**src/rtl/msg_framer.sv**
```systemverilog
// Transmit framer: emits LEN, SEQ, fifo payload, CRC16 hi/lo and SYNC on a valid/ready byte stream.
// Define MSG_FRAMER_ELEMCNT_GATE_EN to hold a request until the fifo already holds the full payload.
module msg_framer #(
  parameter int unsigned MAX_PAYLOAD = 59,
  parameter logic [7:0]  SYNC_BYTE   = 8'h7E,
  parameter int unsigned CNT_WIDTH   = 9
) (
  input  logic                 clk,
  input  logic                 rst,
  input  logic                 frame_start,
  input  logic [5:0]           frame_len,
  input  logic [3:0]           frame_seq,
  input  logic [7:0]           fifo_dout,
  input  logic                 fifo_empty,
  input  logic [CNT_WIDTH-1:0] fifo_elemcnt,
  output logic                 fifo_rd_en,
  output logic [7:0]           out_data,
  output logic                 out_valid,
  input  logic                 out_ready,
  output logic                 busy,
  output logic                 frame_done,
  output logic                 len_err
);

  localparam logic [5:0] MaxLen = 6'(MAX_PAYLOAD);

  typedef enum logic [3:0] {
    StIdle, StLen, StSeq, StFetch, StSettle, StPay, StCrcH, StCrcL, StSync
  } state_e;

  state_e      state_q;
  logic [15:0] crc_q;
  logic [5:0]  rem_q;
  logic [3:0]  seq_q;
  logic [7:0]  out_data_q;
  logic        out_valid_q;
  logic        busy_q;
  logic        len_err_q;

  logic        hs;
  logic [15:0] crc_nxt;

  // Reflected CRC16 (poly 0x8408), one byte LSB-first.
  function automatic logic [15:0] crc_step(input logic [15:0] crc, input logic [7:0] data);
    logic [15:0] c;
    c = crc ^ {8'h00, data};
    for (int i = 0; i < 8; i++) begin
      c = c[0] ? ((c >> 1) ^ 16'h8408) : (c >> 1);
    end
    return c;
  endfunction

  assign hs         = out_valid_q && out_ready;
  assign crc_nxt    = crc_step(crc_q, out_data_q);
  assign fifo_rd_en = (state_q == StFetch) && !fifo_empty && !out_valid_q;
  assign frame_done = (state_q == StSync) && hs;
  assign out_data   = out_data_q;
  assign out_valid  = out_valid_q;
  assign busy       = busy_q;
  assign len_err    = len_err_q;

`ifndef MSG_FRAMER_ELEMCNT_GATE_EN
  logic unused_elemcnt;
  assign unused_elemcnt = ^fifo_elemcnt;
`endif

  always_ff @(posedge clk or posedge rst) begin
    if (rst) begin
      state_q     <= StIdle;
      crc_q       <= 16'hFFFF;
      rem_q       <= '0;
      seq_q       <= '0;
      out_data_q  <= '0;
      out_valid_q <= 1'b0;
      busy_q      <= 1'b0;
      len_err_q   <= 1'b0;
    end else begin
      len_err_q <= 1'b0;
      unique case (state_q)
        StIdle: begin
          if (frame_start && !busy_q) begin
            if (frame_len > MaxLen) begin
              len_err_q <= 1'b1;
            end else begin
              rem_q  <= frame_len;
              seq_q  <= frame_seq;
              crc_q  <= 16'hFFFF;
              busy_q <= 1'b1;
`ifndef MSG_FRAMER_ELEMCNT_GATE_EN
              out_data_q  <= {2'b00, frame_len} + 8'd5;
              out_valid_q <= 1'b1;
              state_q     <= StLen;
`endif
            end
          end
`ifdef MSG_FRAMER_ELEMCNT_GATE_EN
          // Pending request: start only once the whole payload is in the fifo.
          else if (busy_q && (fifo_elemcnt >= CNT_WIDTH'(rem_q))) begin
            out_data_q  <= {2'b00, rem_q} + 8'd5;
            out_valid_q <= 1'b1;
            state_q     <= StLen;
          end
`endif
        end
        StLen: begin
          if (hs) begin
            crc_q      <= crc_nxt;
            out_data_q <= {4'h1, seq_q};
            state_q    <= StSeq;
          end
        end
        StSeq: begin
          if (hs) begin
            crc_q <= crc_nxt;
            if (rem_q != 6'd0) begin
              out_valid_q <= 1'b0;
              state_q     <= StFetch;
            end else begin
              out_data_q <= crc_nxt[15:8];
              state_q    <= StCrcH;
            end
          end
        end
        StFetch: begin
          if (fifo_rd_en) begin
            out_data_q <= fifo_dout;
            state_q    <= StSettle;
          end
        end
        StSettle: begin
          out_valid_q <= 1'b1;
          state_q     <= StPay;
        end
        StPay: begin
          if (hs) begin
            crc_q <= crc_nxt;
            rem_q <= rem_q - 6'd1;
            if (rem_q != 6'd1) begin
              out_valid_q <= 1'b0;
              state_q     <= StFetch;
            end else begin
              out_data_q <= crc_nxt[15:8];
              state_q    <= StCrcH;
            end
          end
        end
        StCrcH: begin
          if (hs) begin
            out_data_q <= crc_q[7:0];
            state_q    <= StCrcL;
          end
        end
        StCrcL: begin
          if (hs) begin
            out_data_q <= SYNC_BYTE;
            state_q    <= StSync;
          end
        end
        StSync: begin
          if (hs) begin
            out_valid_q <= 1'b0;
            busy_q      <= 1'b0;
            state_q     <= StIdle;
          end
        end
        default: state_q <= StIdle;
      endcase
    end
  end

endmodule

```
**config.mk**
```make
export PLATFORM = ihp-sg13g2
export DESIGN_NAME = msg_framer
export DESIGN_NICKNAME = d
export VERILOG_FILES = /design/src/rtl/msg_framer.sv
export SDC_FILE = /design/constraint.sdc
export NUM_CORES = 1
export LEC_CHECK = 0
export BUFFER_PORTS_ARGS = -buffer_cell sg13g2_buf_2
export CAP_MARGIN = 5
export CORE_MARGIN = 24
export CORE_UTILIZATION = 37
export DETAILED_ROUTE_END_ITERATION = 12
export PLACE_DENSITY = 0.62
export SYNTH_ARGS = -nofsm -noshare
export SYNTH_HDL_FRONTEND = slang
export SYNTH_SLANG_ARGS = --single-unit
```
**constraint.sdc**
```tcl
create_clock -name clk -period 1.5 [get_ports clk]
set_clock_uncertainty 0.2 [all_clocks]
set_input_delay 0.075 -clock clk [delete_from_list [all_inputs] [get_ports clk]]
set_output_delay 0.075 -clock clk [all_outputs]
set_load 0.01 [all_outputs]
```
==> results of run 1 <==
-- layer usage --
layer,up-vias,track usage,routed length [microns]
Metal1,1369,-,-
Metal2,1164,0.141,5630
Metal3,59,0.0983,5070
Metal4,0,0.000342,341
Metal5,-,0,0
-- cell usage in the layout (no fill, tap or decap) --
master and count:
or2_1 5, and2_1 4, a221oi_1 5, a21o_1 26, nand3b_1 1, inv_1 22
nor3_1 12, and3_1 2, buf_2 46, nand3_1 13, nand2_1 15, nor2b_1 7
xnor2_1 22, nand2b_1 14, nor2_2 3, or4_1 1, dfrbpq_2 5, or3_1 2
buf_1 51, buf_4 15, nor2b_2 3, a21oi_1 17, nor4_2 3, nor4_1 1
xor2_1 4, buf_8 4, a22oi_1 9, nand4_1 5, and4_1 1, o21ai_1 31
dlygate4sd3_1 15, dfrbpq_1 36, nand2_2 2, mux2_1 15, nor2_1 17
-- tightest hold or removal path, cell delays in order --
cell and delay, ns:
buf_2 0.06, a22oi_1 0.08, or2_1 0.08, o21ai_1 0.05, mux2_1 0.11
-- per-stage QoR --
step / cells / area (sq um) / worst slack (ns) / utilization / power, mW
finish: 434 / 6110 / 0.0331 / 0.486 / 6.42
global route: 434 / 6110 / -0.00554 / 0.486 / 6.89
CTS: 427 / 6010 / 0.00621 / 0.478 / 6.30
detailed placement: 396 / 5600 / 0.0436 / 0.445 / 5.75
global placement: 396 / 5600 / 0.0279 / 0.445 / 5.71
floorplan: 315 / 4890 / 0.0848 / - / 4.70
-- registers in the layout, summed over array words and instances (netlist names) --
name       count
crc_q         16
out_data       8
rem_q          6
seq_q          4
state_q        4
busy           1
len_err        1
out_valid      1
-- logic make-up (layout without fill, tap and decap cells) --
group / count (synthesis) / after routing / synth area share
multiplexers: 15 / 15 / 0.0557
AO/OA/AOI/OAI: 88 / 88 / 0.191
flip-flops: 41 / 41 / 0.411
buffers and inverters: 34 / 153 / 0.0564
AND/OR/NAND/NOR: 111 / 111 / 0.208
XOR/XNOR: 26 / 26 / 0.0772
-- repair_timing --
action	CTS	global route
hold buffers	15	0
hold endpoints to repair	18	0
endpoints found under the setup margin	1	35
gates resized for setup	1	16
pin swaps	0	8
setup buffers	0	7
-- how the worst max path moves through the flow --
stage,startpoint,endpoint,slack (ns),depth (start not counted)
2_1_floorplan,state_q[0],rem_q[3],0.08,8
3_3_place_gp,state_q[0],out_data[6],0.03,6
3_5_place_dp,state_q[2],out_data[0],0.04,6
4_1_cts,state_q[3],frame_done,0.006,6
5_1_grt,rem_q[2],out_data[6],-0.006,6
6_report,frame_len[2],out_data[0],0.03,8
-- report_power, final --
| group | switching (mW) | internal [mW] |
|---|---|---|
| combinational | 1.69 | 1.77 |
| clock | 0.273 | 0.234 |
| sequential | 0.272 | 2.19 |
| total | 2.23 | 4.19 |
-- layout make-up --
class	count	area [sq um]
inverters	15	81.6
repair buffers	122	1210
flip-flops and latches	41	2020
multi-input cells	240	2630
fillers	765	6460
clock buffers	9	131
clock inverters	7	38.1
==> flow_metrics.env, run 1 <==
export IMPL_min_path_cells=5
export IMPL_ctsHtreeMaxLevel=3
export IMPL_synth_cells=315
export IMPL_routabilityCongestion=0.500
export IMPL_yosys_top_cells_area="dfrbpq_1 41%, a21o_1 6.8%, xnor2_1 6.5%, o21ai_1 5.8%, mux2_1 5.6%"
export IMPL_area_growth_pct=25.1
export IMPL_synth_area_sq_um=4890
export IMPL_cts_buffers=9
export IMPL_grt_start_max_net_pins=9
export IMPL_tritoncts="done"
export IMPL_drv_fanout=0
export IMPL_r2r_end="out_data[0]"
export IMPL_timing_hold_ws_ns=0.0387
export IMPL_crit_slowest_cell="dlygate4sd3_1"
export IMPL_nets=461
export IMPL_worst_pin_slew_ns=0.292
export IMPL_crit_arrival_ns=1.39
export IMPL_synth_common_cells="41 x dfrbpq_1, 31 x o21ai_1, 26 x a21o_1"
export IMPL_start_util=0.389
export IMPL_syn_nets=347
export IMPL_avgSynthCellArea_sq_um=15.5
export IMPL_coreArea_sq_um=12600
export IMPL_ir_worst_vdd_mv=8.62
export IMPL_vias_per_cell=5.97
export IMPL_outcome="finished, final reports clean"
export IMPL_grt_util_all_layers=0.0588
export IMPL_firstDrtPassIters=4
export IMPL_wirelength_microns=11000
export IMPL_min_from="fifo_dout[7]"
export IMPL_drt_iter0_drc=188
export IMPL_rows=29
export IMPL_critPathMaxFanout=8
export IMPL_path_buf_inv=3
export IMPL_die_h_microns=163
export IMPL_relSlewSlack=0.884
export IMPL_rsz0062_at_grt="true"
export IMPL_synth_seq_area_share=0.411
export IMPL_slew_viol_final=0
export IMPL_clk_pin_slew_worst_paths_ns=0.04
export IMPL_setup_tns_ns=0
export IMPL_rrSetupSlack_ns=0.08
export IMPL_pwr_density_cell_nw_per_um2=1050
export IMPL_grt_overflow_total=0
export IMPL_synthFlopType="dfrbpq_1"
export IMPL_path_common_cell="nand4_1"
export IMPL_cts_sinks=41
export IMPL_required_ns=1.43
export IMPL_well_tap_count=0
export IMPL_crit_type="input port to register"
export IMPL_clock_latency_ns=0.25
export IMPL_synth_top_cell_area_share=0.411
export IMPL_cp_top_family="buffers and inverters"
export IMPL_drive_above_1_share=0.187
export IMPL_yosysWarnings=1
export IMPL_grt_pass1_vias=2758
export IMPL_drc=0
export IMPL_cap_violations=0
export IMPL_grt_pass1_wl_microns=17400
export IMPL_diodes=0
export IMPL_synth_most_common_cell="dfrbpq_1"
export IMPL_critPathLaunchType="input port"
export IMPL_synth_seq_cells=41
export IMPL_crit_path_end_kind="register"
export IMPL_yosys_area_top_type="dfrbpq_1"
export IMPL_routedWlPerCell_microns=25.4
export IMPL_power_leakage_nw=435
export IMPL_ios=45
export IMPL_setup_viol=0
export IMPL_fmax_mhz=682
export IMPL_port_buffer_count=35
export IMPL_die_x_microns=163
export IMPL_cts_root_buf="buf_4"
export IMPL_die_area_sq_um=26500
export IMPL_hold_viol_final=0
export IMPL_vias=2592
export IMPL_hold_path_end="out_data[7]"
export IMPL_r2r_cells=6
export IMPL_min_path_type="input port to register"
export IMPL_clock_path_buffers=2
export IMPL_r2r_start="state_q[2]"
export IMPL_antenna_found_initial=0
export IMPL_route_antenna_remaining_nets=0
export IMPL_slowest_delay_ns=0.34
export IMPL_post_route_period_util=0.978
export IMPL_crit_chain="dlygate4sd3_1, buf_2, nand4_1, a21oi_1, a221oi_1, nand4_1, buf_4, mux2_1"
export IMPL_fin_crit_ns=1.47
export IMPL_synth_distinct_cells=30
export IMPL_place_detailed_hpwl_microns=8620
(Power assumes the default switching activity.)
==> run 2, diff against run 1 <==
--- a/config.mk
+++ b/config.mk
@@ -7,6 +7,7 @@
 export LEC_CHECK = 0
 export BUFFER_PORTS_ARGS = -buffer_cell sg13g2_buf_2
 export CAP_MARGIN = 5
+export CORE_ASPECT_RATIO = 0.7
 export CORE_MARGIN = 24
 export CORE_UTILIZATION = 37
 export DETAILED_ROUTE_END_ITERATION = 12
==> run 2 against run 1 <==
Routed wire length is 2.4% higher. Via count grew 1.7%. Design area shrank 0.83%.
==> flow_metrics.env, run 2 (synthesis gave the netlist of run 1 again) <==
export IMPL_slew_viol_final=0
export IMPL_cts_sinks=41
export IMPL_place_detailed_hpwl_microns=8890
export IMPL_power_leakage_nw=429
export IMPL_required_ns=1.42
export IMPL_switching_share=0.353
export IMPL_fin_crit_ns=1.47
export IMPL_power_switching_mw=2.26
export IMPL_critPathMaxFanout=8
export IMPL_drt_iter0_drc=156
export IMPL_relSlewSlack=0.902
export IMPL_top_usage_layer="Metal2"
export IMPL_cts_buffers=9
export IMPL_min_from="fifo_dout[7]"
export IMPL_grt_overflow_total=0
export IMPL_grt_util_all_layers=0.0583
export IMPL_drv_fanout=0
export IMPL_outcome="finished, final reports clean"
export IMPL_vias=2637
export IMPL_clock_path_buffers=2
export IMPL_r2r_start="state_q[2]"
export IMPL_pwr_share_clk=0.081
export IMPL_setup_viol=0
export IMPL_comb_power_share=0.534
export IMPL_crit_path_end_kind="register"
export IMPL_ios=45
export IMPL_r2r_cells=7
export IMPL_diodes=0
export IMPL_routedWlPerCell_microns=26.3
export IMPL_fmax_mhz=680
export IMPL_rrSetupSlack_ns=0.05
export IMPL_hold_viol_final=0
export IMPL_drive_above_1_share=0.184
export IMPL_layout_cells_most_common_list="50 x buf_1, 45 x buf_2, 36 x dfrbpq_1"
export IMPL_drc=0
export IMPL_rows=24
export IMPL_clock_latency_ns=0.25
export IMPL_port_buffer_count=35
export IMPL_wirelength_microns=11300
export IMPL_min_path_cells=5
export IMPL_die_h_microns=144
export IMPL_utilization=0.487
export IMPL_grt_start_max_net_pins=9
export IMPL_crit_type="input port to register"
export IMPL_min_path_type="input port to register"
export IMPL_timing_hold_ws_ns=0.0452
export IMPL_start_util=0.392
export IMPL_hold_path_end="out_data[7]"
export IMPL_post_place_ws_ns=-0.0839
export IMPL_cap_violations=0
export IMPL_antenna_found_initial=0
export IMPL_top_register="crc_q"
export IMPL_pwr_density_cell_nw_per_um2=1050
export IMPL_die_x_microns=185
export IMPL_ctsHtreeMaxLevel=3
export IMPL_firstDrtPassIters=4
export IMPL_p_seq_frac=0.385
export IMPL_ir_worst_vdd_mv=25.3
export IMPL_final_common_cell="buf_1"
export IMPL_p_total_mw=6.40
export IMPL_grt_pass1_vias=2790
export IMPL_tritoncts="done"
export IMPL_use_metal2=0.122
export IMPL_intPower_mw=4.14
export IMPL_well_tap_count=0
export IMPL_grt_pass1_wl_microns=17800
export IMPL_coreArea_sq_um=12500
export IMPL_post_route_worst_setup_slack_ns=0.0289
export IMPL_die_area_sq_um=26700
export IMPL_rsz0062_at_grt="true"
export IMPL_setup_tns_ns=0
export IMPL_routabilityCongestion=0.488
export IMPL_r2r_end="out_data[7]"
export IMPL_post_route_period_util=0.981
export IMPL_worst_pin_slew_ns=0.245
export IMPL_crit_arrival_ns=1.39
export IMPL_grtUsagemetal3=0.111
export IMPL_metal4_usage=0
export IMPL_clk_pin_slew_worst_paths_ns=0.04
export IMPL_vias_per_cell=6.13
export IMPL_nets=457
export IMPL_route_antenna_remaining_nets=0
export IMPL_critPathLaunchType="input port"
export IMPL_largest_register_ffs=16
export IMPL_area_growth_pct=24.1
export IMPL_cts_root_buf="buf_4"
## run 2: changes by cell type in the layout (fill, tap and decap cells not counted), sizes merged
cell  before  now
buf      116  112
## run 2: area by class of cell
cell class / instances / area [sq um]
fillers: 760 / 6390
multi-input cells: 240 / 2640
flip-flops and latches: 41 / 2020
repair buffers: 118 / 1160
clock buffers: 9 / 131
inverters: 15 / 81.6
clock inverters: 7 / 38.1
## run 2: what timing repair did
item | CTS | global route
setup buffers | 0 | 9
resized for setup | 5 | 16
endpoints found under the hold margin | 20 | 0
hold buffers | 15 | 0
endpoints found under the setup margin | 15 | 36
pin swaps | 0 | 7
## run 2: per-stage QoR
step	area, sq um	std cells
finish	6060	430
global placement	5520	390
floorplan	4890	315
global route	6060	430
detailed placement	5520	390
CTS	5940	421
## run 2: how the worst max path moves through the flow
stage | slack (ns) | endpoint | from
CTS | 0.001 | rem_q[3] | state_q[3]
global route | -0.03 | out_data[4] | rem_q[2]
detailed placement | -0.08 | rem_q[3] | state_q[2]
global placement | -0.02 | rem_q[1] | state_q[2]
floorplan | 0.08 | rem_q[3] | state_q[0]
finish | 0.03 | out_data[7] | frame_start
## run 2: critical path, cell delays in order
cell and delay, ns:
dlygate4sd3_1 0.34, buf_2 0.07, nor2b_2 0.12, a21oi_1 0.12, a221oi_1 0.17, nand4_1 0.20, buf_8 0.15, mux2_1 0.14
## run 2: power by group through the flow
stage	clock, mW	combinational, mW	sequential [mW]
after floorplan	0	2.30	2.40
after global placement	0	3.20	2.46
after detailed placement	0	3.23	2.48
after CTS	0.529	3.29	2.47
after global routing	0.570	3.74	2.51
final	0.515	3.42	2.47
## run 2: metal layers
layer | vias up | routed length [microns]
Metal4 | 5 | 161
Metal3 | 44 | 5940
Metal5 | - | 37
Metal1 | 1363 | -
Metal2 | 1225 | 5160
==> run 3, diff against run 2 <==
--- a/config.mk
+++ b/config.mk
@@ -8,10 +8,10 @@
 export BUFFER_PORTS_ARGS = -buffer_cell sg13g2_buf_2
 export CAP_MARGIN = 5
 export CORE_ASPECT_RATIO = 0.7
-export CORE_MARGIN = 24
+export CORE_MARGIN = 22
 export CORE_UTILIZATION = 37
 export DETAILED_ROUTE_END_ITERATION = 12
-export PLACE_DENSITY = 0.62
+export PLACE_DENSITY = 0.61
 export SYNTH_ARGS = -nofsm -noshare
 export SYNTH_HDL_FRONTEND = slang
 export SYNTH_SLANG_ARGS = --single-unit
==> constraint.sdc (replaced) <==
create_clock -name clk -period 1.4 [get_ports clk]
set_clock_uncertainty 0.2 [all_clocks]
set_input_delay 0.07 -clock clk [delete_from_list [all_inputs] [get_ports clk]]
set_output_delay 0.07 -clock clk [all_outputs]
set_load 0.01 [all_outputs]
==> run 3 against run 2 <==
The run now ends with negative setup slack unresolved. Routed wire length up 7.5%. Via count up 4.8%. Core utilization up 2.2 points. Design area up 8.9%. Critical path depth down 1. Clock power up 5.6%. Combinational power up 23%. Hold slack worse by 0.015 ns. Largest cell class unchanged.
==> flow_metrics.env, run 3 (synthesis gave the netlist of run 1 again) <==
export IMPL_outcome="finished with violations"
export IMPL_violations="negative setup slack"
export IMPL_place_detailed_hpwl_microns=9270
export IMPL_stdcell_count=470
export IMPL_setup_tns_ns=-1.88
export IMPL_fmax_mhz=665
export IMPL_start_util=0.377
export IMPL_required_ns=1.31
export IMPL_crit_slowest_cell="nand4_1"
export IMPL_min_path_type="input port to register"
export IMPL_diodes=0
export IMPL_clock_path_buffers=2
export IMPL_die_x_microns=181
export IMPL_critPathMaxFanout=8
export IMPL_largest_register_ffs=16
export IMPL_grt_start_max_net_pins=9
export IMPL_antenna_found_initial=0
export IMPL_comb_power_share=0.569
export IMPL_drive_above_1_share=0.232
export IMPL_power_leakage_nw=440
export IMPL_clk_pin_slew_worst_paths_ns=0.05
export IMPL_slew_viol_final=0
export IMPL_routedWlPerCell_microns=25.8
export IMPL_intPower_mw=4.78
export IMPL_worst_pin_slew_ns=0.259
export IMPL_wl_metal2_microns=5670
export IMPL_nets=497
export IMPL_min_from="frame_len[3]"
export IMPL_cts_buffers=9
export IMPL_crit_path_end_kind="register"
export IMPL_setup_viol=30
export IMPL_vias_per_cell=5.88
export IMPL_drc=0
export IMPL_grt_pass1_wl_microns=18000
export IMPL_drv_fanout=0
export IMPL_cts_sinks=41
export IMPL_die_area_sq_um=25400
export IMPL_top_register="crc_q"
export IMPL_post_route_period_util=1.07
export IMPL_hold_path_end="rem_q[3]"
export IMPL_critPathLaunchType="register"
export IMPL_relSlewSlack=0.897
export IMPL_grt_overflow_total=0
export IMPL_switching_share=0.351
export IMPL_pwr_density_cell_nw_per_um2=1110
export IMPL_layout_cells_most_common_list="76 x buf_1, 50 x buf_2, 37 x dfrbpq_1"
export IMPL_p_total_mw=7.36
export IMPL_rows=25
export IMPL_r2r_start="state_q[1]"
export IMPL_fill_cells=762
export IMPL_clock_latency_ns=0.24
export IMPL_routabilityCongestion=0.516
export IMPL_wl_metal4_microns=167
export IMPL_area_growth_pct=35.1
export IMPL_well_tap_count=0
export IMPL_ios=45
export IMPL_die_h_microns=140
export IMPL_route_antenna_remaining_nets=0
export IMPL_hold_viol_final=0
export IMPL_route_metal3_wl_microns=6310
export IMPL_final_common_cell="buf_1"
export IMPL_path_common_cell="buf_8"
export IMPL_r2r_end="out_data[6]"
export IMPL_p_seq_frac=0.357
export IMPL_rsz0062_at_grt="true"
export IMPL_grt_util_all_layers=0.0633
export IMPL_ctsHtreeMaxLevel=3
export IMPL_crit_type="register to register"
export IMPL_wirelength_microns=12100
export IMPL_utilization=0.509
export IMPL_fin_crit_ns=1.50
export IMPL_port_buffer_count=35
export IMPL_cap_violations=0
export IMPL_rrSetupSlack_ns=-0.10
export IMPL_power_switching_mw=2.58
export IMPL_cts_root_buf="buf_4"
export IMPL_r2r_cells=7
export IMPL_min_path_cells=4
export IMPL_post_route_worst_setup_slack_ns=-0.103
export IMPL_firstDrtPassIters=4
export IMPL_tritoncts="done"
export IMPL_placed_cells=418
export IMPL_grt_pass1_vias=2839
export IMPL_coreArea_sq_um=13000
export IMPL_pwr_share_clk=0.074
export IMPL_crit_chain="buf_8, or4_1, a21oi_2, a221oi_1, nand4_1, buf_8, mux2_1"
export IMPL_crit_arrival_ns=1.42
export IMPL_slowest_delay_ns=0.23
export IMPL_drt_iter0_drc=143
export IMPL_ir_worst_vdd_mv=11.2
export IMPL_vias=2764
run 3: changes by cell type in the layout (fill, tap and decap cells not counted), sizes merged:
cell / delta
buf: +40
run 3: area by class of cell:
cell class	count	area (sq um)	share of cell area
multi-input cells	240	2730	0.414
inverters	15	81.6	0.0124
repair buffers	158	1610	0.243
flip-flops and latches	41	2020	0.305
clock buffers	9	131	0.0198
clock inverters	7	38.1	0.00577
run 3: metrics by stage:
step,area [sq um],hold WS [ns],setup WS [ns]
floorplan,4890,-0.0362,-0.0133
global placement,5790,0.0619,-0.0931
detailed placement,5790,0.0627,-0.102
CTS,6350,0.000664,-0.0554
global route,6600,0.0161,-0.164
finish,6600,0.0299,-0.103
run 3: layer usage:
metal	vias to the layer above	GRT usage	share of wire
Metal1	1448	-	-
Metal2	1278	0.130	0.47
Metal3	38	0.123	0.52
Metal5	-	0	0
Metal4	0	0	0.014
run 3: power by group through the flow:
stage / Clock [mW] / Sequential [mW] / Combinational [mW]
2_1_floorplan: 0 / 2.57 / 2.46
3_3_place_gp: 0 / 2.63 / 3.66
3_5_place_dp: 0 / 2.65 / 3.68
4_1_cts: 0.564 / 2.63 / 3.90
5_1_grt: 0.616 / 2.67 / 4.51
6_report: 0.544 / 2.63 / 4.19
run 3: timing repair:
action                     4_1_cts  5_1_grt
hold endpoints to repair        18        1
gates resized for setup         19       26
pin swaps                        6       16
hold buffers                    14        1
setup endpoints to repair       37       41
setup buffers                   11       14
run 3: worst max-delay path: cells and delay by family, from the launching register on:
kind / cells / cell delay [ns]
mux: 1 / 0.14
buf+inv: 2 / 0.24
compound gates: 2 / 0.25
flops: 1 / 0.22
simple gates: 2 / 0.33
run 3: worst max path at each step:
stage,startpoint,endpoint,slack [ns],cells past startpoint
6_report,state_q[1],out_data[6],-0.10,7
5_1_grt,state_q[1],out_data[0],-0.16,7
4_1_cts,state_q[1],out_data[0],-0.06,7
3_5_place_dp,state_q[2],out_data[6],-0.10,8
3_3_place_gp,state_q[1],crc_q[7],-0.09,9
2_1_floorplan,state_q[1],rem_q[3],-0.01,8
